**config.mk**
```make
export PLATFORM = asap7
export DESIGN_NAME = logic_unit_sequencer_flat
export DESIGN_NICKNAME = d
export VERILOG_FILES = /design/src/rtl/logic_unit_sequencer_if.sv /design/src/rtl/logic_unit_sequencer.sv /design/src/flat_wrapper.sv
export SDC_FILE = /design/constraint.sdc
export NUM_CORES = 1
export LEC_CHECK = 0
export BUFFER_PORTS_ARGS = -buffer_cell BUFx2_ASAP7_75t_R
export CAP_MARGIN = 25
export CELL_PAD_IN_SITES_DETAIL_PLACEMENT = 2
export CELL_PAD_IN_SITES_GLOBAL_PLACEMENT = 2
export CORE_MARGIN = 1.2
export CORE_UTILIZATION = 30
export CORNER = TC
export DETAILED_ROUTE_END_ITERATION = 8
export PLACE_DENSITY = 0.66
export SKIP_CTS_REPAIR_TIMING = 1
export SYNTH_ARGS = -nofsm -noshare
export SYNTH_HDL_FRONTEND = slang
export SYNTH_SLANG_ARGS = --single-unit
```
**constraint.sdc**
```tcl
# times in ps, capacitances in fF
create_clock -name clk -period 565 [get_ports clk]
set_input_delay 28.25 -clock clk [delete_from_list [all_inputs] [get_ports clk]]
set_output_delay 28.25 -clock clk [all_outputs]
set_load 2 [all_outputs]
```
**src/rtl/logic_unit_sequencer_if.sv**
```systemverilog
// Request/response bundle for the logic unit sequencer.
// The master issues operations and consumes results; the slave is the sequencer.
interface logic_unit_sequencer_if;
  logic        req_valid;
  logic        req_ready;
  logic [2:0]  req_op;
  logic [15:0] req_a;
  logic [15:0] req_b;
  logic        rsp_valid;
  logic        rsp_ready;
  logic [15:0] rsp_data;
  logic        rsp_zero;
  logic        rsp_err;
  logic        busy;

  modport master (
    output req_valid, req_op, req_a, req_b, rsp_ready,
    input  req_ready, rsp_valid, rsp_data, rsp_zero, rsp_err, busy
  );

  modport slave (
    input  req_valid, req_op, req_a, req_b, rsp_ready,
    output req_ready, rsp_valid, rsp_data, rsp_zero, rsp_err, busy
  );
endinterface

```
**src/rtl/logic_unit_sequencer.sv**
```systemverilog
// Bitwise logic unit: single-cycle ops finish at accept, POPCNT/PARITY walk
// the latched operand one bit per cycle before presenting the result.
//
//   state | meaning
//   IDLE  | ready for a request
//   SCAN  | serial POPCNT/PARITY over latched a, one bit per cycle
//   DONE  | result held until rsp_ready
module logic_unit_sequencer (
  input  logic                    clk,
  input  logic                    rst,
  logic_unit_sequencer_if.slave   bus
);
  typedef enum logic [1:0] {IDLE, SCAN, DONE} state_t;

  localparam logic [2:0] OP_AND    = 3'b000;
  localparam logic [2:0] OP_OR     = 3'b001;
  localparam logic [2:0] OP_XOR    = 3'b010;
  localparam logic [2:0] OP_NOT    = 3'b011;
  localparam logic [2:0] OP_BITSEL = 3'b100;
  localparam logic [2:0] OP_POPCNT = 3'b101;
  localparam logic [2:0] OP_PARITY = 3'b110;
  localparam logic [2:0] OP_ILL    = 3'b111;

  state_t      state;
  logic [2:0]  op_q;
  logic [15:0] a_q;
  logic [3:0]  idx;
  logic [4:0]  pop_acc;
  logic        par_acc;
  logic [15:0] data_q;
  logic        zero_q;
  logic        err_q;
  logic        valid_q;
  logic        ready_q;
  logic        busy_q;

  logic [15:0] imm_res;
  logic        scan_bit;
  logic [4:0]  pop_next;
  logic        par_next;
  logic [15:0] scan_res;

  always_comb begin
    imm_res = 16'h0000;
    case (bus.req_op)
      OP_AND:    imm_res = bus.req_a & bus.req_b;
      OP_OR:     imm_res = bus.req_a | bus.req_b;
      OP_XOR:    imm_res = bus.req_a ^ bus.req_b;
      OP_NOT:    imm_res = ~bus.req_a;
      OP_BITSEL: imm_res = {15'b0, bus.req_a[bus.req_b[3:0]]};
      default:   imm_res = 16'h0000;
    endcase
  end

  // The final SCAN edge folds in bit 15 directly so the result lands with DONE.
  always_comb begin
    scan_bit = a_q[idx];
    pop_next = pop_acc + {4'b0, scan_bit};
    par_next = par_acc ^ scan_bit;
    scan_res = (op_q == OP_POPCNT) ? {11'b0, pop_next} : {15'b0, par_next};
  end

  always_ff @(posedge clk) begin
    if (rst) begin
      state   <= IDLE;
      op_q    <= OP_AND;
      a_q     <= 16'h0000;
      idx     <= 4'd0;
      pop_acc <= 5'd0;
      par_acc <= 1'b0;
      data_q  <= 16'h0000;
      zero_q  <= 1'b0;
      err_q   <= 1'b0;
      valid_q <= 1'b0;
      ready_q <= 1'b1;
      busy_q  <= 1'b0;
    end else begin
      case (state)
        IDLE: begin
          if (bus.req_valid) begin
            op_q    <= bus.req_op;
            a_q     <= bus.req_a;
            idx     <= 4'd0;
            pop_acc <= 5'd0;
            par_acc <= 1'b0;
            ready_q <= 1'b0;
            busy_q  <= 1'b1;
            if (bus.req_op == OP_POPCNT || bus.req_op == OP_PARITY) begin
              state <= SCAN;
            end else begin
              state   <= DONE;
              valid_q <= 1'b1;
              data_q  <= imm_res;
              zero_q  <= (imm_res == 16'h0000);
              err_q   <= (bus.req_op == OP_ILL);
            end
          end
        end
        SCAN: begin
          pop_acc <= pop_next;
          par_acc <= par_next;
          idx     <= idx + 4'd1;
          if (idx == 4'd15) begin
            state   <= DONE;
            valid_q <= 1'b1;
            data_q  <= scan_res;
            zero_q  <= (scan_res == 16'h0000);
            err_q   <= 1'b0;
          end
        end
        DONE: begin
          if (bus.rsp_ready) begin
            state   <= IDLE;
            valid_q <= 1'b0;
            ready_q <= 1'b1;
            busy_q  <= 1'b0;
          end
        end
        default: begin
          state   <= IDLE;
          valid_q <= 1'b0;
          ready_q <= 1'b1;
          busy_q  <= 1'b0;
        end
      endcase
    end
  end

  assign bus.req_ready = ready_q;
  assign bus.rsp_valid = valid_q;
  assign bus.rsp_data  = data_q;
  assign bus.rsp_zero  = zero_q;
  assign bus.rsp_err   = err_q;
  assign bus.busy      = busy_q;
endmodule
```
**src/flat_wrapper.sv**
```systemverilog
// flat-port wrapper written by rule: the top's interface ports become plain ports
module logic_unit_sequencer_flat 
  (clk, rst, bus_req_valid, bus_req_op, bus_req_a, bus_req_b, bus_rsp_ready, bus_req_ready, bus_rsp_valid, bus_rsp_data, bus_rsp_zero, bus_rsp_err, bus_busy);
  logic_unit_sequencer_if bus_i ();
  input  logic clk;
  input  logic rst;
  input wire logic [$bits(bus_i.req_valid)-1:0] bus_req_valid;
  input wire logic [$bits(bus_i.req_op)-1:0] bus_req_op;
  input wire logic [$bits(bus_i.req_a)-1:0] bus_req_a;
  input wire logic [$bits(bus_i.req_b)-1:0] bus_req_b;
  input wire logic [$bits(bus_i.rsp_ready)-1:0] bus_rsp_ready;
  output wire logic [$bits(bus_i.req_ready)-1:0] bus_req_ready;
  output wire logic [$bits(bus_i.rsp_valid)-1:0] bus_rsp_valid;
  output wire logic [$bits(bus_i.rsp_data)-1:0] bus_rsp_data;
  output wire logic [$bits(bus_i.rsp_zero)-1:0] bus_rsp_zero;
  output wire logic [$bits(bus_i.rsp_err)-1:0] bus_rsp_err;
  output wire logic [$bits(bus_i.busy)-1:0] bus_busy;
  assign bus_i.req_valid = bus_req_valid;
  assign bus_i.req_op = bus_req_op;
  assign bus_i.req_a = bus_req_a;
  assign bus_i.req_b = bus_req_b;
  assign bus_i.rsp_ready = bus_rsp_ready;
  assign bus_req_ready = bus_i.req_ready;
  assign bus_rsp_valid = bus_i.rsp_valid;
  assign bus_rsp_data = bus_i.rsp_data;
  assign bus_rsp_zero = bus_i.rsp_zero;
  assign bus_rsp_err = bus_i.rsp_err;
  assign bus_busy = bus_i.busy;
  logic_unit_sequencer u_core (.clk(clk), .rst(rst), .bus(bus_i));
endmodule
```
==> results of run 1 <==
cell usage in the layout (no fill, tap or decap), types with 3 or more instances in the layout:
master                Yosys  layout
BUFx2_ASAP7_75t_R        29      60
INVx1_ASAP7_75t_R        57      57
DFFHQNx1_ASAP7_75t_R     52      52
OR3x1_ASAP7_75t_R        45      45
OA211x2_ASAP7_75t_R      43      43
NAND2x1_ASAP7_75t_R      38      38
NOR2x1_ASAP7_75t_R       28      28
AND2x2_ASAP7_75t_R       27      27
OA21x2_ASAP7_75t_R       22      22
AO21x1_ASAP7_75t_R       20      20
MAJx2_ASAP7_75t_R        15      15
OR4x1_ASAP7_75t_R        11      11
AOI211x1_ASAP7_75t_R      9       9
AO211x2_ASAP7_75t_R       9       9
AOI21x1_ASAP7_75t_R       7       7
AND4x1_ASAP7_75t_R        6       6
NOR3x1_ASAP7_75t_R        6       6
AO32x1_ASAP7_75t_R        5       5
BUFx4_ASAP7_75t_R         0       5
OA22x2_ASAP7_75t_R        4       4
XNOR2x2_ASAP7_75t_R       4       4
AND3x1_ASAP7_75t_R        4       4
NOR2x2_ASAP7_75t_R        4       4
OR2x2_ASAP7_75t_R         3       3
OAI21x1_ASAP7_75t_R       3       3
INVx3_ASAP7_75t_R         0       3
BUFx3_ASAP7_75t_R         4       3
area by class of cell:
class,instances,area [um^2]
tap,100,2.92
inverter,59,2.61
clock inverter,3,0.219
multi-input combinational,329,36.1
fill,1074,123
sequential,52,15.2
clock buffer,5,0.510
timing repair buffer,63,4.64
worst register-to-register path: stages, from the launching register on:
cell and delay (ps):
DFFHQNx1_ASAP7_75t_R 92, OR3x1_ASAP7_75t_R 49, OR2x2_ASAP7_75t_R 30, OR2x6_ASAP7_75t_R 29
AO32x1_ASAP7_75t_R 90, OR3x1_ASAP7_75t_R 57, OA21x2_ASAP7_75t_R 22, NOR2x2_ASAP7_75t_R 10
worst min-delay path by stage:
stage,start,endpoint,slack [ps]
finish,bus_req_a[3],u_core.a_q[3],4
global route,bus_req_a[0],u_core.a_q[0],2
CTS,bus_rsp_ready,u_core.state[1],-8
detailed placement,bus_rsp_ready,u_core.state[1],62
global placement,bus_rsp_ready,u_core.state[1],61
floorplan,rst,u_core.bus.rsp_data[0],40
stage by stage:
| stage | util | area (um^2) |
|---|---|---|
| 2_1_floorplan | - | 56.8 |
| 4_1_cts | 0.335 | 62.0 |
| 5_1_grt | 0.335 | 62.1 |
| 3_5_place_dp | 0.331 | 61.3 |
| 3_3_place_gp | 0.331 | 61.3 |
| 6_report | 0.335 | 62.1 |
power groups by stage:
| stage | clock network [mW] | registers [mW] | logic (mW) |
|---|---|---|---|
| after floorplan | 0 | 0.133 | 0.0807 |
| after CTS | 0.0571 | 0.130 | 0.0985 |
| after global placement | 0 | 0.135 | 0.0970 |
| final | 0.0563 | 0.130 | 0.0975 |
| after detailed placement | 0 | 0.135 | 0.0982 |
| after global routing | 0.0598 | 0.131 | 0.103 |
sequential cells by signal (all words and copies together), names as in the netlist:
name / cells
u_core.bus.busy: 1
u_core.bus.rsp_data: 16
u_core.idx: 4
u_core.a_q: 16
u_core.state: 2
u_core.op_q: 3
u_core.bus.req_ready: 1
u_core.pop_acc: 5
u_core.bus.rsp_valid: 1
u_core.par_acc: 1
u_core.bus.rsp_err: 1
u_core.bus.rsp_zero: 1
layer usage:
| layer | vias up | share of wire |
|---|---|---|
| M1 | 1739 | - |
| M2 | 2448 | 0.42 |
| M3 | 138 | 0.51 |
| M4 | 41 | 0.045 |
| M5 | 0 | 0.026 |
| M6 | 0 | 0 |
| M7 | - | 0 |
kinds of logic after synthesis:
family | share of synthesized area
DFF | 0.267
buffers and inverters | 0.0985
adders and majority gates | 0.0346
xor gates and xnor gates | 0.0141
AOI/OAI and AO/OA | 0.295
and+or+nand+nor | 0.291
==> flow_results.org, run 1 <==
** Finish
- After the flow finishes, the layout carries non-filler instances totaling approximately 600.
- Antenna Diode Count :: 0
- From synthesis to final layout, the design area changed by 9.32%.
- Of the cells placed in the final design, the portion with a size suffix greater than 1 is 0.415.
- The net count of the finished layout is 549.

** Setup path
- Startpoint of the most critical setup path :: u_core.idx[2]
- Counting cells, the worst reg-to-reg path comes to 7.
- The setup path with the least slack is of type register to register.
- The critical path contains buffers and inverters numbering 0 combined.
- In this run the critical register-to-register path is launched from u_core.idx[2].
- Setup crit end :: u_core.bus.rsp_data[8]
- Critical path's slowest cell :: DFFHQNx1_ASAP7_75t_R
- Slowest cell delay on critical path :: 92 ps
- The critical path crosses 7 cells after its start point.
- STA puts the critical path data required time at 612 ps.
- Worst Setup Start Kind :: register
- Walking the worst path, the cells encountered are OR3x1, OR2x2, OR2x6, AO32x1, OR3x1, OA21x2, NOR2x2.
- Most used cell, CP :: OR3x1_ASAP7_75t_R
- Slack of the worst reg-to-reg path :: 174 ps
- Crit path max fanout :: 23
- The worst setup path is captured at a register.
- For the worst setup path, the data arrival time is roughly 440 ps.
- Capturing point of the worst reg2reg path :: u_core.bus.rsp_data[8]
- On the critical path the largest part of the delay comes from simple AND/OR/NAND/NOR gates.

** Drt
- Final routed wirelength across all metal layers :: about 1500 um
- Routed M2 length :: 619 um
- In the routed design, unresolved DRC markers number 0.
- Detailed router's first-iteration violation count :: 139
- Using the TritonRoute via totals, the vias-per-cell ratio works out to 7.15.
- First-pass detailed-route iteration total :: 2
- Summed over all nets, wire length on M3 after detailed routing comes to 755 um.
- Average detailed-routed wire length per instance :: 2.43 um
- M4 Routed Length :: 67 um
- In this run the remaining antenna-violating nets after routing total 0.
- Across all layers, the routed design uses 4366 vias.

** Timing
- Setup TNS :: 0 ps
- Worst-case clock skew :: approximately 3.4 ps
- Timing would allow up to approximately 2600 MHz.
- Setup violations remaining at the end of the flow were counted as 0.
- Headroom to the max-slew limit :: 0.258
- The clock period could shrink to 391 ps.
- The number of pins exceeding their max-slew limit in the final report came to 0.
- The number of hold violations in the final report came to 0.
- Final Hold Slack :: between 4 and 5 ps
- Setup slack closes at approximately 170 ps.
- Setup repair after global routing missed its margin :: no
- Final worst-path cycle share :: 0.692
- For the pin with the worst max-slew slack, the measured transition is 238 ps.

** Logic synthesis
- Averaged over all synthesized cells, the footprint is 0.119 um^2.
- Post-synth ARST share :: 0
- After synthesis, the most frequently instantiated cells are INVx1_ASAP7_75t_R, DFFHQNx1_ASAP7_75t_R, OR3x1_ASAP7_75t_R.
- Area of the mapped netlist :: 56.8 um^2
- When the netlist entered floorplanning its net count stood at 516.
- Cell variety after synth :: 39
- Number of warnings issued by yosys :: 1
- In this run, synthesis produced a sequential element count of 52.
- Of the synthesized area, sequential elements account for 0.267.
- Number of standard cells after synthesis :: 477
- Among all cell types in the netlist, the one instantiated most often is INVx1_ASAP7_75t_R.
- Yosys attributes the largest share of cell area to DFFHQNx1_ASAP7_75t_R, OA211x2_ASAP7_75t_R, OR3x1_ASAP7_75t_R, NAND2x1_ASAP7_75t_R, INVx1_ASAP7_75t_R.
- Most frequently used flop master after synthesis :: DFFHQNx1_ASAP7_75t_R
- Area share of the largest cell type after synthesis :: 0.267
- Of all cell types, the one taking the most synthesized area is DFFHQNx1_ASAP7_75t_R.

** Global routing
- For this run, global-route usage on M2 was measured as 0.150.
- The first global-routing pass estimated between 2000 and 2500 um of wire.
- Summed over all layers, the global routing overflow is 0.
- Largest net degree at the start of global routing :: 50
- GRT M4 Usage :: 0.0170
- Via count of the first global-routing pass :: 4335
- GRT Resource Usage Total :: 0.0685
- Global routing usage on M3 :: 0.148
- Highest-utilization routing layer at the global route stage :: M2

** Place
- Half-perimeter wire length of the detailed placement result :: 1140 um
- Placed Cells incl. Taps :: 602
- Count of port buffers added during placement :: around 60
- Setup WS pre-CTS :: 175 ps
- The congestion estimate from routability-driven global placement came to 0.536.

** Hold path
- The worst hold path was traced through 2 stages.
- Kind of path behind the tightest hold check :: input port to register

** Power and ir drop
- The internal power of the cells totals between 0.15 and 0.2 mW.
- The completed layout was analyzed and its total power is 0.284 mW.
- The share of total power dissipated in the clock network is 0.198.
- Logic gate share of total power :: 0.344
- Power Density :: 4570 nW/um^2
- In this run the power spent charging and discharging nets is approximately 0.097 mW.
- Share of total power in sequential cells :: 0.458
- Leakage :: 50.4 nW
- The worst-case IR drop observed on VDD is 1.35 mV.
- Of the total power, the share spent switching nets is 0.343.

** Clock tree
- The clock drives 52 sinks.
- Buffer depth of the longest clock path :: 2
- The tree is rooted in a BUFx4_ASAP7_75t_R.
- Depth of the CTS H-tree :: 2
- After clock tree synthesis, the clock-pin slew on the worst setup and hold paths is 30 ps.
- TritonCTS built the clock tree.
- The later pin in the worst-skew pair is clocked with a latency of between 50 and 60 ps.
- Cts bufs inserted :: 5

** Floorplan
- For this configuration, the core starts out at a cell density of 0.307.
- Die extent in y :: 16.2 um
- For this design the top-level I/O count stands at 60.
- Die Area :: 261 um^2
- DIE WIDTH :: 16.2 um
- After floorplanning, the core was sized to cover 185 um^2.
- Row cnt :: 50

** Run
- Number of max-capacitance violations reported :: 0

** Run status
- Outcome :: complete, no violations
Note: power is estimated with default switching activity, not from simulation.
==> run 2, diff against run 1 <==
Clock period 565 ps to 406 ps, I/O delays scaled along.
==> run 2 against run 1 <==
Against the previous run: first-iteration DRC count is 48% lower; utilization is 1.4 points higher; clock power is 59% higher; wire length is 1.0% higher; global-route usage hardly changed; largest power group unchanged; cell area is 4.1% higher; final cell count is 3.9% higher; combinational power is 45% higher; hold slack better by 4.4 ps; maximum frequency is 14% higher; sequential power is 38% higher; via count is 2.3% higher; critical endpoint is now u_core.bus.rsp_zero.
==> flow_results.org, run 2 (same netlist as run 1, synthesis figures left out) <==
** Clock tree
- Buffer depth of the longest clock path :: 2
- Clock slew at reported path FFs :: approximately 36 ps
- Depth of the CTS H-tree :: 2
- Root Buffer Master :: BUFx4_ASAP7_75t_R
- Source-to-sink clock delay at the later pin of the worst-skew pair :: 64 ps
- Total number of clock tree sinks :: between 50 and 60
- Clock tree from TritonCTS :: done
- Cts bufs inserted :: 5

** Global routing
- Global routing finished with a remaining overflow of 0.
- The via count of the first global-routing pass was 4396.
- Entering global routing, the biggest net connects 39 pins.
- In the global route stage, overall resource usage came out at 0.0686.
- The first global-routing pass estimated 2290 um of wire.

** Floorplan
- From left edge to right edge, the die measures 16.2 um.
- In this run the count of I/O pins placed on the die edge is 60.
- Core ar. :: between 150 and 200 um^2
- Row cnt :: 50
- Die Area :: 261 um^2
- In this run the vertical extent of the chip is 16.2 um.
- The initial utilization of the core area, before any placement, comes to 0.307.

** Place
- Placer congestion estimate :: 0.549
- After detailed placement, the total cell area comes to 62.0 um^2.
- In this run the tool buffered the top-level ports with 59 buffer cells.
- Half-perimeter wire length of the detailed placement result :: between 1000 and 1500 um

** Setup path
- Together, buffers and inverters on the worst path number 1.
- Reg2reg start :: u_core.idx[0]
- In this run the critical register-to-register path is captured at u_core.bus.rsp_zero.
- Crit path cell chain :: INVx2, AO211x2, AO33x2, OR3x1, AO211x2, AND4x1, OA31x2
- STA classifies the critical path endpoint as a register.
- Most used cell, CP :: AO211x2_ASAP7_75t_R
- In this design, the largest share of critical-path delay is due to compound AO/OA/AOI/OAI gates.
- Kind of critical path :: register to register
- Critical path arrival :: 394 ps
- The worst setup path is launched from a register.
- The largest individual stage delay along the critical path comes from the cell DFFHQNx1_ASAP7_75t_R.
- Data on the critical path is required at its endpoint by around 460 ps.
- Of all nets on the critical path, the largest fanout is 17.
- The worst register-to-register path has a setup slack of 63 ps.
- The number of cells on the worst reg-to-reg path is 7.
- Slowest cell delay on critical path :: 74 ps

** Drt
- Wires add up to 1500 um.
- The routed design uses 763 um of M3 wire.
- Routed M2 length :: roughly 620 um
- After detailed routing, the average wire length per cell comes to roughly 2.4 um.
- The first detailed-routing pass took 4 iterations.
- The routed layout has 4465 vias.
- After detailed routing, the number of vias per cell comes to 7.03.
- Remaining DRCs :: 0
- The detail route stage leaves a number of antenna-violating nets equal to 0.
- After detailed routing, the M4 layer carries 67 um of wire.
- Detailed router's first-iteration violation count :: between 70 and 80

** Finish
- Fraction of final layout cells sized beyond drive strength 1 :: 0.441
- Once layout is done, the placed cells without fillers occupy 64.6 um^2.
- The net count of the finished layout is 573.
- Final standard cell utilization of the core :: 0.349
- Leaving out fill and tap cells, the most frequent cell in the layout is BUFx2_ASAP7_75t_R.
- The repair_antennas step left the layout with diodes totalling 0.
- Fill cell total of the finished layout :: 1111
- In the layout the commonest cells are BUFx2_ASAP7_75t_R, INVx1_ASAP7_75t_R, DFFHQNx1_ASAP7_75t_R.
- Relative to the synthesized area, the layout overhead comes to 13.8%.

** Power and ir drop
- Leakage :: around 53 nW
- Power Density :: 6350 nW/um^2
- Pwr Total :: 0.410 mW
- Maximum resistive drop on vdd :: around 1.7 mV

** Run
- The tool flagged a number of max-cap violations equal to 0.

** Timing
- Setup TNS :: 0 ps
- Setup repair after global routing left no endpoint under its margin.
- Least-Margin Pin Slew :: 224 ps
- The clock arrives with 5.98 ps of skew.
- The number of hold violations in the final report came to 0.
- Based on the critical path, the design can be clocked at up to a little under 3000 MHz.
- Final critical path time including I/O delays and setup :: 343 ps
- Final worst-path cycle share :: 0.846
- Max-slew violation count :: 0
- # setup viols final :: 0
- In this run the tightest slew margin relative to its limit is 0.301.

** Run status
- Outcome :: complete, no violations

** Hold path
- Hold-critical path endpoint :: u_core.op_q[1]
- The tightest min-delay check is of the input port to register type.
- Cell depth of the worst hold path :: 2
- HP Start :: bus_req_op[1]
[run 2: stage by stage]
| step | hold WS [ps] | setup slack [ps] | cells |
|---|---|---|---|
| 6_report | 8.63 | 62.5 | 635 |
| 5_1_grt | 5.77 | 50.8 | 635 |
| 4_1_cts | -22.7 | 62.9 | 616 |
| 3_5_place_dp | 52.7 | 65.3 | 608 |
| 3_3_place_gp | 53.0 | 68.2 | 608 |
| 2_1_floorplan | 32.5 | 93.3 | 477 |
[run 2: worst register-to-register path, stage delays in order (launching register included)]
cell	delay (ps)
DFFHQNx1_ASAP7_75t_R	74
INVx2_ASAP7_75t_R	49
AO211x2_ASAP7_75t_R	51
AO33x2_ASAP7_75t_R	38
OR3x1_ASAP7_75t_R	27
AO211x2_ASAP7_75t_R	32
AND4x1_ASAP7_75t_R	35
OA31x2_ASAP7_75t_R	28
[run 2: cell type report]
class                           count  area [um^2]  area share
Inverter                           59         2.61      0.0404
Tap cell                          100         2.92      0.0451
Sequential cell                    52         15.2       0.235
Timing Repair Buffer               87         6.59       0.102
Multi-Input combinational cell    329         36.1       0.558
Clock buffer                        5        0.510     0.00790
Clock inverter                      3        0.787      0.0122
[run 2: worst max path at each step]
stage / from / endpoint / slack, ps / depth (start not counted)
after floorplan: u_core.idx[0] / u_core.bus.rsp_zero / 93 / 8
after CTS: u_core.idx[0] / u_core.bus.rsp_zero / 63 / 7
after global routing: u_core.idx[0] / u_core.bus.rsp_zero / 51 / 7
after detailed placement: u_core.idx[0] / u_core.bus.rsp_zero / 65 / 7
after global placement: u_core.idx[0] / u_core.bus.rsp_zero / 68 / 7
final: u_core.idx[0] / u_core.bus.rsp_zero / 63 / 7
[run 2: report_power, final]
group	internal (mW)	switching, mW
logic	0.0671	0.0736
clock network	0.0286	0.0607
registers	0.170	0.0102
total	0.266	0.144
[run 2: routing by layer]
metal	vias to the layer above	track usage	share of wire
M1	1787	-	-
M2	2495	0.150	0.41
M3	142	0.147	0.51
M4	41	0.0188	0.045
M5	0	0.0153	0.031
M6	0	0	0
M7	-	0	0
==> run 3, diff against run 2 <==
Settings changed: ABC_AREA set to 1, PLACE_DENSITY 0.66 to 0.7.
Clock period 406 ps to 280 ps, I/O delays scaled along.
==> run 3 against run 2 <==
Against the previous run: the run now ends with negative hold slack, negative setup slack unresolved; clock-buffer cell count unchanged; register-to-register slack got worse by 100 ps; clock power increased by 47%; cell area increased by 11%; setup slack got worse by 100 ps; clock skew increased by 1.1 ps; power increased by 120%; utilization increased by 3.8 points; sequential power increased by 69%; first-iteration DRC count increased by 5.6%; die area increased by 0.19%.
==> flow_results.org, run 3 <==
** Run status
- Outcome :: finished with violations
- The final reports fail on negative hold slack, negative setup slack.

** Logic synthesis
- Among all flip-flop cells after synthesis, the most frequent one is DFFHQNx1_ASAP7_75t_R.
- Area share of the largest cell type after synthesis :: 0.266
- Library cell with the highest instance count after synthesis :: INVx1_ASAP7_75t_R
- Summed over all instances, the cell type with the most area after synthesis is DFFHQNx1_ASAP7_75t_R.
- Largest cells by area after synthesis :: DFFHQNx1_ASAP7_75t_R, AO21x1_ASAP7_75t_R, NOR2x1_ASAP7_75t_R, AOI21x1_ASAP7_75t_R, OA21x2_ASAP7_75t_R
- Mapped Nets :: between 500 and 600
- Number of register bits inferred by synthesis :: 52
- After synthesis, the mean cell area works out to 0.111 um^2.
- Of the synthesized area, sequential elements account for 0.266.
- Area of the mapped netlist :: 56.9 um^2
- The netlist uses 34 different library cells.
- For this run, the number of Yosys warnings is 1.
- Number of standard cells after synthesis :: a little over 500
- After synthesis, the share of flip-flops with an asynchronous set or reset is 0.
- After synthesis, the most frequently instantiated cells are INVx1_ASAP7_75t_R, AO21x1_ASAP7_75t_R, DFFHQNx1_ASAP7_75t_R.

** Timing
- Slack of the critical path :: -39.3 ps
- On the final layout, the worst clock skew is 7.06 ps.
- At the pin with the least slew margin, the transition time is between 80 and 90 ps.
- Final worst-path cycle share :: 1.14
- The number of hold violations in the final report is 1.
- # setup viols final :: 25
- Max-slew violation count :: 0
- Setup total negative slack on the finished layout was measured at -650 ps.
- Setup repair after global routing could not meet its margin everywhere.
- Headroom to the max-slew limit :: 0.747
- Final Hold Slack :: -1.85 ps
- Max Fclk :: 3130 MHz
- The smallest clock period supported by the final layout is computed as 319 ps.

** Floorplan
- Effective utilization at floorplan :: 0.308
- Die Area :: between 200 and 300 um^2
- Row cnt :: 50
- Core ar. :: 185 um^2
- In this run the vertical extent of the chip is 16.2 um.
- During I/O placement, the number of pins put on the boundary was 60.
- From left edge to right edge, the die measures 16.2 um.

** Drt
- The count of nets left with antenna violations once routing finished came out at 0.
- In the detailed route, the total length drawn on M3 is roughly 830 um.
- The routed design has 1580 um of wire.
- The first detailed-routing pass ran for 3 iterations.
- M4 Routed Length :: approximately 70 um
- After detailed routing, the average wire length per cell comes to 2.10 um.
- For this run, design rule violations remaining after detail routing come to 0.
- For this block, the initial DRC count from the detailed router was 76.
- Routed M2 length :: 639 um
- Post-DR vias/cell :: roughly 6.3
- Vias post-DR :: 4762

** Place
- In this run the tool buffered the top-level ports with 59 buffer cells.
- Half-perimeter wire length of the detailed placement result :: 1270 um
- The placed instances occupy a cell area of 68.1 um^2.
- Including well taps, the total number of placed cells is 710.
- Placer congestion estimate :: 0.537

** Setup path
- Counting cells, the worst reg-to-reg path comes to 12.
- Kind of critical path :: register to register
- Worst Setup Start Kind :: register
- Capturing point of the worst reg2reg path :: u_core.bus.rsp_data[4]
- The setup check on the worst reg-to-reg path leaves a slack of -39 ps.
- Crit path max fanout :: 11
- Critical path arrival :: 371 ps
- The worst register-to-register path begins at u_core.idx[0].
- Crit path capture type :: register
- Worst EP required :: 332 ps

** Global routing
- Total congestion overflow :: 0
- The first global-routing pass estimated about 2400 um of wire.
- GRT Resource Usage Total :: 0.0718
- The via count of the first global-routing pass is 4788.
- Entering global routing, the biggest net connects 31 pins.

** Hold path
- Cell depth of the worst hold path :: 4
- Kind of path behind the tightest hold check :: input port to register
- In this run the most critical hold path is launched from bus_req_a[1].
- The path with the worst hold slack has its endpoint at u_core.a_q[1].

** Clock tree
- Root Buffer Master :: BUFx4_ASAP7_75t_R
- Cts bufs inserted :: 5
- The clock passes through at most 2 buffers.
- Clock slew at reported path FFs :: 34 ps
- Depth of the CTS H-tree :: 2
- TritonCTS built the clock tree.
- Source-to-sink clock delay at the later pin of the worst-skew pair :: 65 ps
- The clock drives 52 sinks.

** Run
- Number of max-capacitance violations reported :: 0

** Finish
- From synthesis to final layout, the design area changed by 25.8%.
- In the final layout, the share of cells above drive strength 1 is 0.384.
- The repair_antennas step left the layout with diodes totalling 0.
- Leaving out fill and tap cells, the most frequent cell in the layout is BUFx2_ASAP7_75t_R.
- Commonest cells after routing, fill and taps aside :: BUFx2_ASAP7_75t_R, INVx1_ASAP7_75t_R, AO21x1_ASAP7_75t_R
- After the flow finishes, the layout carries non-filler instances totaling 751.
- Once layout is done, the placed cells without fillers occupy 71.6 um^2.
- Number of nets in the final layout :: 689

** Power and ir drop
- Pwr Total :: roughly 0.89 mW
- VDD sags by at most 3.23 mV.
- For this design the static power due to leakage is 67.1 nW.
- Power spread over the standard cell area amounts to 12400 nW/um^2.
## run 3: report_power, final
| part | internal, mW | total (mW) | switching [mW] |
|---|---|---|---|
| Combinational | 0.211 | 0.453 | 0.242 |
| Sequential | 0.279 | 0.304 | 0.0253 |
| Clock | 0.0415 | 0.131 | 0.0897 |
| Total | 0.532 | 0.889 | 0.357 |
## run 3: final cells by class
class / count / area, um^2
repair buffers: 156 / 12.8
flip-flops and latches: 52 / 15.2
inverters: 97 / 4.64
well taps: 100 / 2.92
clock inverters: 3 / 0.379
fillers: 1221 / 114
clock buffers: 5 / 0.510
multi-input cells: 338 / 35.2
## run 3: logic make-up (layout without fill, tap and decap cells)
logic type / after synthesis / count (layout) / share of synthesized area
XOR/XNOR: 1 / 1 / 0.00282
flip-flops: 52 / 52 / 0.266
AND/OR/NAND/NOR: 143 / 143 / 0.242
buffers and inverters: 121 / 261 / 0.123
AO/OA/AOI/OAI: 194 / 194 / 0.367
## run 3: worst max path at each step
stage | startpoint | cells past startpoint | endpoint
2_1_floorplan | u_core.idx[0] | 13 | u_core.bus.rsp_data[4]
3_3_place_gp | u_core.idx[0] | 12 | u_core.bus.rsp_data[3]
3_5_place_dp | u_core.idx[0] | 11 | u_core.bus.rsp_data[3]
4_1_cts | u_core.idx[0] | 12 | u_core.bus.rsp_data[4]
5_1_grt | u_core.idx[0] | 12 | u_core.bus.rsp_data[3]
6_report | u_core.idx[0] | 12 | u_core.bus.rsp_data[4]
## run 3: layer usage
layer / global-route usage / part of all wire
M7: 0 / 0
M6: 0 / 0
M5: 0.0141 / 0.023
M4: 0.0176 / 0.046
M3: 0.161 / 0.53
M2: 0.152 / 0.40
## run 3: critical path, cell delays in order, from the launching register on
cell,delay [ps]
DFFHQNx1_ASAP7_75t_R,62
BUFx6f_ASAP7_75t_R,32
BUFx6f_ASAP7_75t_R,27
NAND2x1_ASAP7_75t_R,16
AOI21x1_ASAP7_75t_R,14
OAI21x1_ASAP7_75t_R,16
AOI21x1_ASAP7_75t_R,15
OAI21x1_ASAP7_75t_R,25
NOR2x1_ASAP7_75t_R,24
AOI21x1_ASAP7_75t_R,19
OAI21x1_ASAP7_75t_R,18
NOR2x1_ASAP7_75t_R,13
OA21x2_ASAP7_75t_R,23
## run 3: per-stage QoR
stage	hold slack, ps	util	worst slack [ps]
global placement	47.6	0.368	-34.9
detailed placement	48.4	0.368	-39.2
floorplan	24.8	-	-24.2
global route	0.0644	0.387	-51.4
finish	-1.85	0.387	-39.3
CTS	-24.8	0.373	-39.2
